**src/rtl/auto_pq_gen2_if.sv**
```systemverilog
// Control and display bundle for the auto_pq_gen2 self-driving priority queue.
// The slave side is the queue; the master side is whoever issues start and watches the results.
interface auto_pq_gen2_if #(
  parameter int KW    = 4,
  parameter int DW    = 4,
  parameter int DEPTH = 8
);
  localparam int CW = $clog2(DEPTH + 1);

  logic              start;
  logic              max_mode;
  logic [KW+DW-1:0]  seed;
  logic [KW-1:0]     key_out;
  logic [DW-1:0]     data_out;
  logic              out_valid;
  logic [CW-1:0]     count;
  logic              full;
  logic              empty;
  logic              sigIDLE;
  logic              sigSTART;
  logic              sigADD;
  logic              sigREMOVE;
  logic              sigDISPLAY;

  modport master (
    output start, max_mode, seed,
    input  key_out, data_out, out_valid, count, full, empty,
           sigIDLE, sigSTART, sigADD, sigREMOVE, sigDISPLAY
  );

  modport slave (
    input  start, max_mode, seed,
    output key_out, data_out, out_valid, count, full, empty,
           sigIDLE, sigSTART, sigADD, sigREMOVE, sigDISPLAY
  );
endinterface

```
**src/rtl/auto_pq_gen2.sv**
```systemverilog
// Self-driving sorted priority queue: fills DEPTH entries from a Galois LFSR, then
// drains them in min- or max-first order, holding each popped entry for DISP_CYC cycles.
module auto_pq_gen2 #(
  parameter int                 KW       = 4,
  parameter int                 DW       = 4,
  parameter int                 DEPTH    = 8,
  parameter int                 DISP_CYC = 4,
  parameter logic [KW+DW-1:0]   POLY     = 8'hB8
) (
  input  logic            clk,
  input  logic            rst,
  auto_pq_gen2_if.slave   pq
);
  localparam int W   = KW + DW;
  localparam int CW  = $clog2(DEPTH + 1);
  localparam int DCW = $clog2(DISP_CYC + 1);

  typedef enum logic [2:0] {
    S_IDLE, S_START, S_ADD, S_REMOVE, S_DISPLAY
  } state_t;

  state_t          state, state_n;
  logic [W-1:0]    lfsr, lfsr_n;
  logic [W-1:0]    q     [DEPTH];
  logic [W-1:0]    q_n   [DEPTH];
  logic [W-1:0]    q_sh  [DEPTH];
  logic [CW-1:0]   cnt;
  logic [DCW-1:0]  disp_cnt;
  logic            mode;
  logic [KW-1:0]   key_r;
  logic [DW-1:0]   data_r;
  logic [DEPTH-1:0] beat;
  logic [DEPTH-1:0] beat_prev;

  // a strictly outranks b under the latched direction; equal keys never outrank,
  // which is what keeps ties in arrival order
  function automatic logic outranks(input logic [KW-1:0] a, input logic [KW-1:0] b,
                                    input logic mx);
    return mx ? (a > b) : (a < b);
  endfunction

  assign lfsr_n = lfsr[0] ? ((lfsr >> 1) ^ POLY) : (lfsr >> 1);

  // beat is monotonic (0..0 1..1) because the array is sorted and empty slots count as beaten,
  // so the insert slot is simply its first set bit
  always_comb begin
    beat = '0;
    for (int i = 0; i < DEPTH; i++)
      beat[i] = (CW'(i) < cnt) ? outranks(lfsr[W-1:DW], q[i][W-1:DW], mode) : 1'b1;
  end
  assign beat_prev = {beat[DEPTH-2:0], 1'b0};

  always_comb begin
    q_sh[0] = '0;
    for (int i = 1; i < DEPTH; i++) q_sh[i] = q[i-1];
  end

  always_comb begin
    for (int i = 0; i < DEPTH; i++) q_n[i] = q[i];
    case (state)
      S_START: begin
        for (int i = 0; i < DEPTH; i++) q_n[i] = '0;
      end
      S_ADD: begin
        for (int i = 0; i < DEPTH; i++) begin
          if (beat[i] && !beat_prev[i]) q_n[i] = lfsr;
          else if (beat[i])             q_n[i] = q_sh[i];
        end
      end
      S_REMOVE: begin
        for (int i = 0; i < DEPTH - 1; i++) q_n[i] = q[i+1];
        q_n[DEPTH-1] = '0;
      end
      default: ;
    endcase
  end

  always_comb begin
    state_n = state;
    case (state)
      S_IDLE:    if (pq.start) state_n = S_START;
      S_START:   state_n = S_ADD;
      S_ADD:     if (cnt == CW'(DEPTH - 1)) state_n = S_REMOVE;
      S_REMOVE:  state_n = S_DISPLAY;
      S_DISPLAY: if (disp_cnt == DCW'(DISP_CYC - 1))
                   state_n = (cnt == '0) ? S_IDLE : S_REMOVE;
      default:   state_n = S_IDLE;
    endcase
  end

  always_ff @(posedge clk) begin
    if (rst) begin
      state    <= S_IDLE;
      lfsr     <= '0;
      cnt      <= '0;
      disp_cnt <= '0;
      mode     <= 1'b0;
      key_r    <= '0;
      data_r   <= '0;
    end else begin
      state <= state_n;
      case (state)
        S_START: begin
          lfsr     <= (pq.seed == '0) ? '1 : pq.seed;
          cnt      <= '0;
          disp_cnt <= '0;
          mode     <= pq.max_mode;
        end
        S_ADD: begin
          lfsr <= lfsr_n;
          cnt  <= cnt + CW'(1);
        end
        S_REMOVE: begin
          key_r    <= q[0][W-1:DW];
          data_r   <= q[0][DW-1:0];
          cnt      <= cnt - CW'(1);
          disp_cnt <= '0;
        end
        S_DISPLAY: disp_cnt <= disp_cnt + DCW'(1);
        default: ;
      endcase
    end
  end

  always_ff @(posedge clk) begin
    for (int i = 0; i < DEPTH; i++)
      q[i] <= rst ? '0 : q_n[i];
  end

  assign pq.key_out    = key_r;
  assign pq.data_out   = data_r;
  assign pq.out_valid  = (state == S_DISPLAY);
  assign pq.count      = cnt;
  assign pq.full       = (cnt == CW'(DEPTH));
  assign pq.empty      = (cnt == '0);
  assign pq.sigIDLE    = (state == S_IDLE);
  assign pq.sigSTART   = (state == S_START);
  assign pq.sigADD     = (state == S_ADD);
  assign pq.sigREMOVE  = (state == S_REMOVE);
  assign pq.sigDISPLAY = (state == S_DISPLAY);
endmodule

```
**src/flat_wrapper.sv**
```systemverilog
// flat-port wrapper written by rule: the top's interface ports become plain ports
module auto_pq_gen2_flat 
#(
  parameter int                 KW       = 4,
  parameter int                 DW       = 4,
  parameter int                 DEPTH    = 8,
  parameter int                 DISP_CYC = 4,
  parameter logic [KW+DW-1:0]   POLY     = 8'hB8
)
  (clk, rst, pq_start, pq_max_mode, pq_seed, pq_key_out, pq_data_out, pq_out_valid, pq_count, pq_full, pq_empty, pq_sigIDLE, pq_sigSTART, pq_sigADD, pq_sigREMOVE, pq_sigDISPLAY);
  auto_pq_gen2_if #(.KW(KW), .DW(DW), .DEPTH(DEPTH)) pq_i ();
  input  logic clk;
  input  logic rst;
  input wire logic [$bits(pq_i.start)-1:0] pq_start;
  input wire logic [$bits(pq_i.max_mode)-1:0] pq_max_mode;
  input wire logic [$bits(pq_i.seed)-1:0] pq_seed;
  output wire logic [$bits(pq_i.key_out)-1:0] pq_key_out;
  output wire logic [$bits(pq_i.data_out)-1:0] pq_data_out;
  output wire logic [$bits(pq_i.out_valid)-1:0] pq_out_valid;
  output wire logic [$bits(pq_i.count)-1:0] pq_count;
  output wire logic [$bits(pq_i.full)-1:0] pq_full;
  output wire logic [$bits(pq_i.empty)-1:0] pq_empty;
  output wire logic [$bits(pq_i.sigIDLE)-1:0] pq_sigIDLE;
  output wire logic [$bits(pq_i.sigSTART)-1:0] pq_sigSTART;
  output wire logic [$bits(pq_i.sigADD)-1:0] pq_sigADD;
  output wire logic [$bits(pq_i.sigREMOVE)-1:0] pq_sigREMOVE;
  output wire logic [$bits(pq_i.sigDISPLAY)-1:0] pq_sigDISPLAY;
  assign pq_i.start = pq_start;
  assign pq_i.max_mode = pq_max_mode;
  assign pq_i.seed = pq_seed;
  assign pq_key_out = pq_i.key_out;
  assign pq_data_out = pq_i.data_out;
  assign pq_out_valid = pq_i.out_valid;
  assign pq_count = pq_i.count;
  assign pq_full = pq_i.full;
  assign pq_empty = pq_i.empty;
  assign pq_sigIDLE = pq_i.sigIDLE;
  assign pq_sigSTART = pq_i.sigSTART;
  assign pq_sigADD = pq_i.sigADD;
  assign pq_sigREMOVE = pq_i.sigREMOVE;
  assign pq_sigDISPLAY = pq_i.sigDISPLAY;
  auto_pq_gen2 #(.KW(KW), .DW(DW), .DEPTH(DEPTH), .DISP_CYC(DISP_CYC), .POLY(POLY)) u_core (.clk(clk), .rst(rst), .pq(pq_i));
endmodule
```
**config.mk**
```make
export PLATFORM = ihp-sg13g2
export DESIGN_NAME = auto_pq_gen2_flat
export DESIGN_NICKNAME = d
export VERILOG_FILES = /design/src/rtl/auto_pq_gen2_if.sv /design/src/rtl/auto_pq_gen2.sv /design/src/flat_wrapper.sv
export SDC_FILE = /design/constraint.sdc
export NUM_CORES = 1
export LEC_CHECK = 0
export BUFFER_PORTS_ARGS = -buffer_cell sg13g2_buf_1
export CORE_MARGIN = 20
export CORE_UTILIZATION = 31
export CTS_BUF_LIST = sg13g2_buf_2 sg13g2_buf_4 sg13g2_buf_8
export DETAILED_ROUTE_END_ITERATION = 16
export GPL_TIMING_DRIVEN = 1
export PLACE_DENSITY = 0.42
export SYNTH_ARGS = -nofsm -noshare
export SYNTH_HDL_FRONTEND = slang
export SYNTH_SLANG_ARGS = --single-unit
```
**constraint.sdc**
```tcl
create_clock -name clk -period 2.5 [get_ports clk]
set_input_delay 0.375 -clock clk [delete_from_list [all_inputs] [get_ports clk]]
set_output_delay 0.375 -clock clk [all_outputs]
set_load 0.01 [all_outputs]
```
==> flow_metrics.tcl, run 1 <==
set metrics [dict create \
    hold_path_class "flop to flop" \
    period_share_pct 81.86 \
    io_buffers 31 \
    cts_hold_buffers 0 \
    hold_slack_ns 0.2882 \
    cts_max_level 4 \
    clkTransAtPathRegs_ns 0.04 \
    yosysMostFrequentCell "a21oi_1" \
    tightest_slew_ns 0.4905 \
    worstPathArrival_ns 2.14 \
    synth_seq_cells 91 \
    reg2reg_slack_ns 0.45 \
    dieArea_mm2 0.05854 \
    critPathMaxFanout 8 \
    rr_endpoint "u_core.q[1][5]" \
    chipHeight_um 242.0 \
    violations "max-fanout violations" \
    syn_inst 909 \
    rsz0062_at_grt "no" \
    synth_warnings 1 \
    hold_end "u_core.q[1][24]" \
    syn_area_per_cell_um2 13.91 \
    remaining_drc_errors 0 \
    fmax_mhz 488.7 \
    overflow 0 \
    wire_per_inst_um 28.86 \
    finalWeightedCongestion 0.4717 \
    grt_antenna_before_repair 0 \
    reg2regPathDepth 10 \
    critPathCaptureType "flop" \
    slew_headroom_pct 80.44 \
    well_tap_count 0 \
    cp.required_ns 2.60 \
    totalWireLength_um 30210 \
    area_growth_pct 7.003 \
    cts_setup_buffers 0 \
    via_per_inst 6.142 \
    fin_setup_tns_ns 0 \
    synth_common_cells "a21oi_1, nand2_1, o21ai_1" \
    status "finished with violations" \
    drt_iter0_drc 247 \
    grt_pass1_wl_um 46920 \
    hold_start "u_core.q[1][24]" \
    io_pins 32 \
    timing.rr.start "u_core.lfsr[6]" \
    synth_ff_type "dfrbpq_1" \
    netlist_area_mm2 0.01264 \
    synth_top_area_cell "dfrbpq_1" \
    min_path_cells 2 \
    grt_usage_pct 7.045 \
    p_leak_nw 1662 \
    synth_area_leaders "dfrbpq_1, a21oi_1, mux2_1" \
    drive_above_1_share_pct 2.674 \
    clk_latency_ns 0.24 \
    cellPowerDensity_mw_per_mm2 327.1 \
    initial_utilization_pct 31.91 \
    yosysSeqAreaShare_pct 35.26 \
    finalPower_mw 4.425 \
    antenna_cells 0 \
    clock-root-buffer "buf_8" \
    clock-sinks 91 \
    start_kind "flop" \
    vdd_drop_max_mv 5.234 \
    path_class "flop to flop" \
    core-area_mm2 0.03963 \
    cts_resized 0 \
    fin_crit_ns 2.046 \
    grt_pass1_vias 6742 \
    grt_max_degree 17 \
    drv_fanout 1 \
    cts.path.max_buffers 2 \
    synth_cell_types 33 \
    finalHoldViolations 0 \
    maxCapViolCount 0 \
    dp_hpwl_um 23980 \
    fin_skew_ns 0.008650 \
    synth_top_area_share_pct 35.26 \
    vias 6431 \
    first_pass_iters 4 \
    num_rows 52 \
    nets 1056 \
    ant_nets 0 \
    setup_viol 0 \
    cts_tree "done" \
    drv_slew 0 \
    cts_buffers 17 \
    die_w_um 242.0 \
]
placed cells by master, fill, tap and decap left out:
master      n
a21o_1     37
a21oi_1   117
a221oi_1   42
a22oi_1    12
and2_1     10
and4_1      3
buf_1     121
buf_2       2
buf_8      17
dfrbpq_1   91
inv_1      69
inv_2       6
mux2_1     52
mux2_2      2
nand2_1   109
nand2b_1   32
nand3_1    24
nand3b_1    4
nand4_1    10
nor2_1     20
nor2_2      1
nor2b_1    33
nor3_1      8
nor4_1      7
o21ai_1    98
or2_1      12
or3_1       1
or4_1       1
tiehi      91
xnor2_1     6
xor2_1      9
per-stage QoR:
stage          cells  cell area [um^2]  utilization (%)  setup slack (ns)
6_report        1047             13530            34.14            0.4535
2_1_floorplan    999             13300                -            0.8264
5_1_grt         1047             13530            34.14            0.2384
4_1_cts         1047             13530            34.14            0.4542
3_5_place_dp    1025             13100            33.06            0.4775
3_3_place_gp    1025             13100            33.06            0.5648
cell type report:
type	count	area, um^2
clock buffers	17	401.0
repair buffers	123	896.3
fillers	2677	26100
inverters	70	391.9
clock inverters	5	27.22
flip-flops and latches	91	4458
tie cells	91	660.4
multi-input cells	650	6695
worst max-delay path by stage:
stage | start | end | slack [ns]
after global routing | u_core.lfsr[6] | u_core.q[1][5] | 0.24
after CTS | u_core.lfsr[6] | u_core.q[1][4] | 0.45
after floorplan | u_core.q[1][6] | u_core.q[1][6] | 0.83
after detailed placement | u_core.lfsr[6] | u_core.q[1][1] | 0.48
final | u_core.lfsr[6] | u_core.q[1][5] | 0.45
after global placement | u_core.lfsr[6] | u_core.q[1][1] | 0.56
registers in the layout (all words and copies together) (netlist names):
name and flops:
u_core.q 64, u_core.lfsr 8, u_core.pq.count 4, u_core.pq.data_out 4, u_core.pq.key_out 4, u_core.disp_cnt 3
u_core.state 3, u_core.mode 1
routing by layer:
layer | GRT usage [%] | vias to the layer above | part of all wire [%] | wire length [um]
Metal1 | - | 3385 | - | -
Metal2 | 16.40 | 2944 | 51 | 15480
Metal3 | 12.19 | 102 | 47 | 14070
Metal4 | 0 | 0 | 2.2 | 670
Metal5 | 0 | - | 0 | 0
critical path, stage by stage (launching register included):
cell      delay [ns]
dfrbpq_1        0.23
buf_1           0.15
buf_1           0.19
nand2_1         0.16
o21ai_1         0.13
a22oi_1         0.12
mux2_2          0.18
a221oi_1        0.16
buf_1           0.25
mux2_1          0.21
a221oi_1        0.13
power breakdown:
part | switching, mW | internal [mW]
registers | 0.163 | 2.21
clock network | 0.425 | 0.502
logic | 0.656 | 0.470
total | 1.24 | 3.18
cells by family (layout without fill, tap and decap cells):
family	after synthesis	after routing	share of synthesized area (%)
mux	54	54	7.778
xor+xnor	15	15	1.722
compound gates	306	306	24.99
simple gates	275	275	18.45
flops	91	91	35.26
buf+inv	167	215	11.74
other cells	1	91	0.05740
No activity file was read; power rests on OpenSTA's default activity.
==> run 2, diff against run 1 <==
ABC_AREA = 1   (was unset)
clock period = 2 ns   (was 2.5 ns; I/O delays follow)
==> flow_metrics.tcl, run 2 <==
set metrics [dict create \
    status "finished with violations" \
    violations "max-fanout violations" \
    rsz0062_at_grt "no" \
    antenna_cells 0 \
    syn_inst 905 \
    hold_slack_ns 0.2310 \
    chipHeight_um 234.3 \
    synth_top_area_share_pct 38.11 \
    synth_common_cells "nand2_1, a21oi_1, nand3_1" \
    overflow 0 \
    drv_fanout 1 \
    cts.path.max_buffers 2 \
    cts_buffers 17 \
    finalWeightedCongestion 0.5055 \
    critPathMaxFanout 8 \
    top_register "u_core.q" \
    io_buffers 31 \
    wire_per_inst_um 28.81 \
    fin_crit_ns 1.786 \
    critPathCaptureType "flop" \
    first_pass_iters 4 \
    die_w_um 234.3 \
    cts_tree "done" \
    fmax_mhz 559.8 \
    netlist_area_mm2 0.01170 \
    hold_path_class "primary input to flop" \
    dp.cells 1052 \
    vias 6324 \
    ant_nets 0 \
    worstPathArrival_ns 1.90 \
    num_rows 50 \
    yosysSeqAreaShare_pct 38.11 \
    synth_top_area_cell "dfrbpq_1" \
    dp_hpwl_um 23990 \
    cellPowerDensity_mw_per_mm2 655.9 \
    cts_max_level 4 \
    tightest_slew_ns 0.3694 \
    instances_no_fill 1074 \
    setup_viol 0 \
    multi_input_area_mm2 0.006006 \
    synth_seq_cells 91 \
    yosysMostFrequentCell "nand2_1" \
    slew_headroom_pct 85.27 \
    finalHoldViolations 0 \
    io_pins 32 \
    grt_pass1_vias 6470 \
    totalWireLength_um 30940 \
    cp.required_ns 2.11 \
    fill_cells 2532 \
    regArea_mm2 0.004458 \
    grt_usage_pct 7.568 \
    mostFrequentLayoutCells "nand2_1, a21oi_1, nand3_1" \
    nets 1083 \
    core-area_mm2 0.03665 \
    drive_above_1_share_pct 6.052 \
    vdd_drop_max_mv 13.09 \
    synth_area_leaders "dfrbpq_1, a21oi_1, nand2_1" \
    largest_reg_flops 64 \
    maxCapViolCount 0 \
    grt_max_degree 17 \
    grt_antenna_before_repair 0 \
    design_area_mm2 0.01288 \
    period_share_pct 89.32 \
    start_kind "flop" \
    largest_registers "u_core.q: 64 flops, u_core.lfsr: 8 flops" \
    area_growth_pct 10.10 \
    clkTransAtPathRegs_ns 0.03 \
    synth_warnings 1 \
    finish.utilization_pct 35.14 \
    well_tap_count 0 \
    path_class "flop to flop" \
    via_per_inst 5.888 \
    initial_utilization_pct 31.92 \
    remaining_drc_errors 0 \
    drt_iter0_drc 198 \
    clock-sinks 91 \
    p_leak_nw 1502 \
    grt_pass1_wl_um 46090 \
    synth_cell_types 33 \
    fin_setup_tns_ns 0 \
    clk_latency_ns 0.24 \
    fin_skew_ns 0.008203 \
    clock-root-buffer "buf_8" \
    dieArea_mm2 0.05487 \
    postPlaceCellArea_mm2 0.01245 \
    syn_area_per_cell_um2 12.93 \
    drv_slew 0 \
    layout_commonest_cell "nand2_1" \
    synth_ff_type "dfrbpq_1" \
]
[run 2: worst paths after layout]
| path | from | end | slack [ns] | cells after the start |
|---|---|---|---|---|
| max | u_core.lfsr[6] | u_core.q[1][18] | 0.21 | 13 |
| min reg2reg | u_core.disp_cnt[2] | u_core.disp_cnt[2] | 0.30 | 1 |
| min | pq_max_mode | u_core.mode | 0.23 | 3 |
| max reg2reg | u_core.lfsr[6] | u_core.q[1][18] | 0.21 | 13 |
[run 2: metrics by stage]
stage	power (mW)	worst slack, ns
6_report	8.448	0.2135
5_1_grt	9.104	0.01528
4_1_cts	8.510	0.1935
3_5_place_dp	7.329	0.2065
3_3_place_gp	7.356	0.2021
2_1_floorplan	6.354	0.6941
[run 2: final cells by class]
type,count,share of cell area (%)
tie cells,91,5.128
inverters,74,3.353
multi-input cells,682,46.63
flip-flops and latches,91,34.62
clock inverters,5,0.2113
repair buffers,114,6.946
clock buffers,17,3.114
[run 2: logic make-up (layout without fill, tap and decap cells)]
kind of cell	Yosys count	count (layout)	share of synthesized area [%]
buf+inv	131	210	10.52
xor+xnor	12	12	1.489
simple gates	407	407	28.53
flops	91	91	38.11
compound gates	263	263	21.29
other cells	1	91	0.06205
[run 2: where the power goes]
part | switching, mW | internal (mW)
sequential | 0.526 | 3.36
combinational | 2.26 | 1.16
clock | 0.518 | 0.628
[run 2: repair_timing]
| item | CTS | global route |
|---|---|---|
| hold buffers | 0 | 0 |
| endpoints found under the setup margin | 1 | 0 |
| gates resized for setup | 1 | 0 |
| setup buffers | 0 | 0 |
[run 2: metal layers]
metal / vias to the layer above / GRT usage, % / part of all wire [%] / routed length [um]
Metal1: 3346 / - / - / -
Metal2: 2887 / 17.37 / 49 / 15210
Metal3: 89 / 13.23 / 49 / 15070
Metal4: 2 / 0.08807 / 2.1 / 652
Metal5: - / 0 / 0.039 / 12
[run 2: worst max-delay path, stage by stage (launching register included)]
cell and delay, ns:
dfrbpq_1 0.32, buf_8 0.16, xnor2_1 0.09, nand2_1 0.09
nor2_1 0.07, nor2b_1 0.05, nand2_1 0.04, nand2_1 0.06
nor2_1 0.28, buf_1 0.19, nor3_1 0.07, nor2_1 0.09
nand2_1 0.08, a21oi_1 0.07
==> run 3, diff against run 2 <==
CELL_PAD_IN_SITES_DETAIL_PLACEMENT = 1   (was unset)
CELL_PAD_IN_SITES_GLOBAL_PLACEMENT = 1   (was unset)
PLACE_DENSITY = 0.52   (was 0.42)
==> flow_metrics.tcl, run 3 (synthesis results as in run 2) <==
set metrics [dict create \
    largest_reg_flops 64 \
    start_kind "flop" \
    fmax_mhz 573.4 \
    cpMostUsedCell "nand2_1" \
    fill_cells 2809 \
    wire_per_inst_um 29.87 \
    vdd_drop_max_mv 18.05 \
    clock-root-buffer "buf_8" \
    overflow 0 \
    slowest_delay_ns 0.29 \
    fin_crit_ns 1.744 \
    cts_hold_buffers 0 \
    grt_antenna_before_repair 0 \
    tightest_slew_ns 0.3873 \
    status "finished with violations" \
    maxCapViolCount 0 \
    reg2reg_slack_ns 0.26 \
    cts.path.max_buffers 2 \
    period_share_pct 87.19 \
    violations "max-fanout violations" \
    fin_skew_ns 0.006512 \
    critPathMaxFanout 8 \
    grt_pass1_vias 6879 \
    io_buffers 31 \
    place_ws_ns 0.2711 \
    die_w_um 234.3 \
    via_per_inst 5.911 \
    antenna_cells 0 \
    initial_utilization_pct 31.92 \
    reg2regPathDepth 12 \
    p_leak_nw 1420 \
    path_class "flop to flop" \
    well_tap_count 0 \
    dieArea_mm2 0.05487 \
    cp_slowest_cell "dfrbpq_1" \
    clk_latency_ns 0.24 \
    totalWireLength_um 32050 \
    grt_pass1_wl_um 48930 \
    fin_setup_tns_ns 0 \
    nets 1082 \
    drive_above_1_share_pct 6.431 \
    cts_buffers 17 \
    largest_registers "u_core.q: 64 flops, u_core.lfsr: 8 flops" \
    critPathCaptureType "flop" \
    cts_max_level 4 \
    cts_tree "done" \
    cellPowerDensity_mw_per_mm2 658.2 \
    area_growth_pct 10.22 \
    layout_commonest_cell "nand2_1" \
    io_pins 32 \
    grt_usage_pct 7.999 \
    setup_viol 0 \
    dp_hpwl_um 25090 \
    chipHeight_um 234.3 \
    num_rows 50 \
    rsz0062_at_grt "no" \
    path_buf_inv 2 \
    worstPathArrival_ns 1.85 \
    clock-sinks 91 \
    core-area_mm2 0.03665 \
    clkTransAtPathRegs_ns 0.04 \
    rr_endpoint "u_core.q[0][14]" \
    fin_ws_ns 0.2561 \
    cp.required_ns 2.10 \
    ant_nets 0 \
    mostFrequentLayoutCells "nand2_1, a21oi_1, nand3_1" \
    drv_slew 0 \
    endpoint "u_core.q[0][14]" \
    vias 6342 \
    slew_headroom_pct 84.55 \
    top_register "u_core.q" \
    cts_setup_buffers 0 \
    grt_max_degree 17 \
    remaining_drc_errors 0 \
    critPathTopFamily "simple AND/OR/NAND/NOR gates" \
    cp_num_cells 12 \
    finalHoldViolations 0 \
    cp_cell_sequence "buf_1, o21ai_1, nor2_1, nand2_1, nand3_1, nand2_1, nor2_1, buf_1, nand2_2, nand2_1, nand3_1, a21oi_1" \
    drt_iter0_drc 287 \
    timing.rr.start "u_core.lfsr[6]" \
    finalWeightedCongestion 0.4977 \
    first_pass_iters 4 \
    hold_path_class "primary input to flop" \
    drv_fanout 1 \
    hold_slack_ns 0.2169 \
    crit_start "u_core.lfsr[6]" \
]
[run 3: worst min-delay path, delay by kind of cell]
| kind | cells | cell delay (ns) |
|---|---|---|
| buffers and inverters | 2 | 0.08 |
| AO/OA/AOI/OAI | 1 | 0.05 |
[run 3: what timing repair did]
action | CTS | global route
hold endpoints to repair | 0 | 0
gates resized for setup | 0 | 1
endpoints found under the setup margin | 0 | 1
[run 3: cell type report]
| type | instances | area, um^2 | share of cell area (%) |
|---|---|---|---|
| sequential | 91 | 4458 | 34.58 |
| inverter | 74 | 431.8 | 3.349 |
| tie | 91 | 660.4 | 5.122 |
| multi-input combinational | 682 | 6006 | 46.58 |
| clock inverter | 5 | 27.22 | 0.2111 |
| timing repair buffer | 113 | 909.0 | 7.050 |
| clock buffer | 17 | 401.0 | 3.110 |
[run 3: report_power, final]
group / switching (mW) / internal [mW]
sequential: 0.531 / 3.35
combinational: 2.30 / 1.14
clock: 0.534 / 0.628
[run 3: worst min path at each step]
stage                       startpoint                  to  slack [ns]  cells past startpoint
floorplan           u_core.disp_cnt[2]  u_core.disp_cnt[2]        0.27                      1
global placement    u_core.disp_cnt[2]  u_core.disp_cnt[2]        0.29                      1
detailed placement  u_core.disp_cnt[2]  u_core.disp_cnt[2]        0.29                      1
CTS                        pq_max_mode         u_core.mode        0.19                      3
global route               pq_max_mode         u_core.mode        0.20                      3
finish                     pq_max_mode         u_core.mode        0.22                      3
[run 3: per-stage QoR]
stage          util (%)  instances  total power [mW]  area [um^2]
6_report          35.18       1073             8.486        12890
5_1_grt           35.18       1073             9.205        12890
4_1_cts           35.17       1073             8.581        12890
3_5_place_dp      34.00       1051             7.386        12460
3_3_place_gp      34.00       1051             7.376        12460
2_1_floorplan         -        995             6.354        12350
[run 3: metal layers]
metal | GRT usage [%] | part of all wire [%] | wire length [um] | vias up
Metal5 | 0 | 0 | 0 | -
Metal4 | 0 | 1.1 | 368 | 0
Metal3 | 13.94 | 48 | 15370 | 45
Metal2 | 18.51 | 51 | 16310 | 2944
Metal1 | - | - | - | 3353
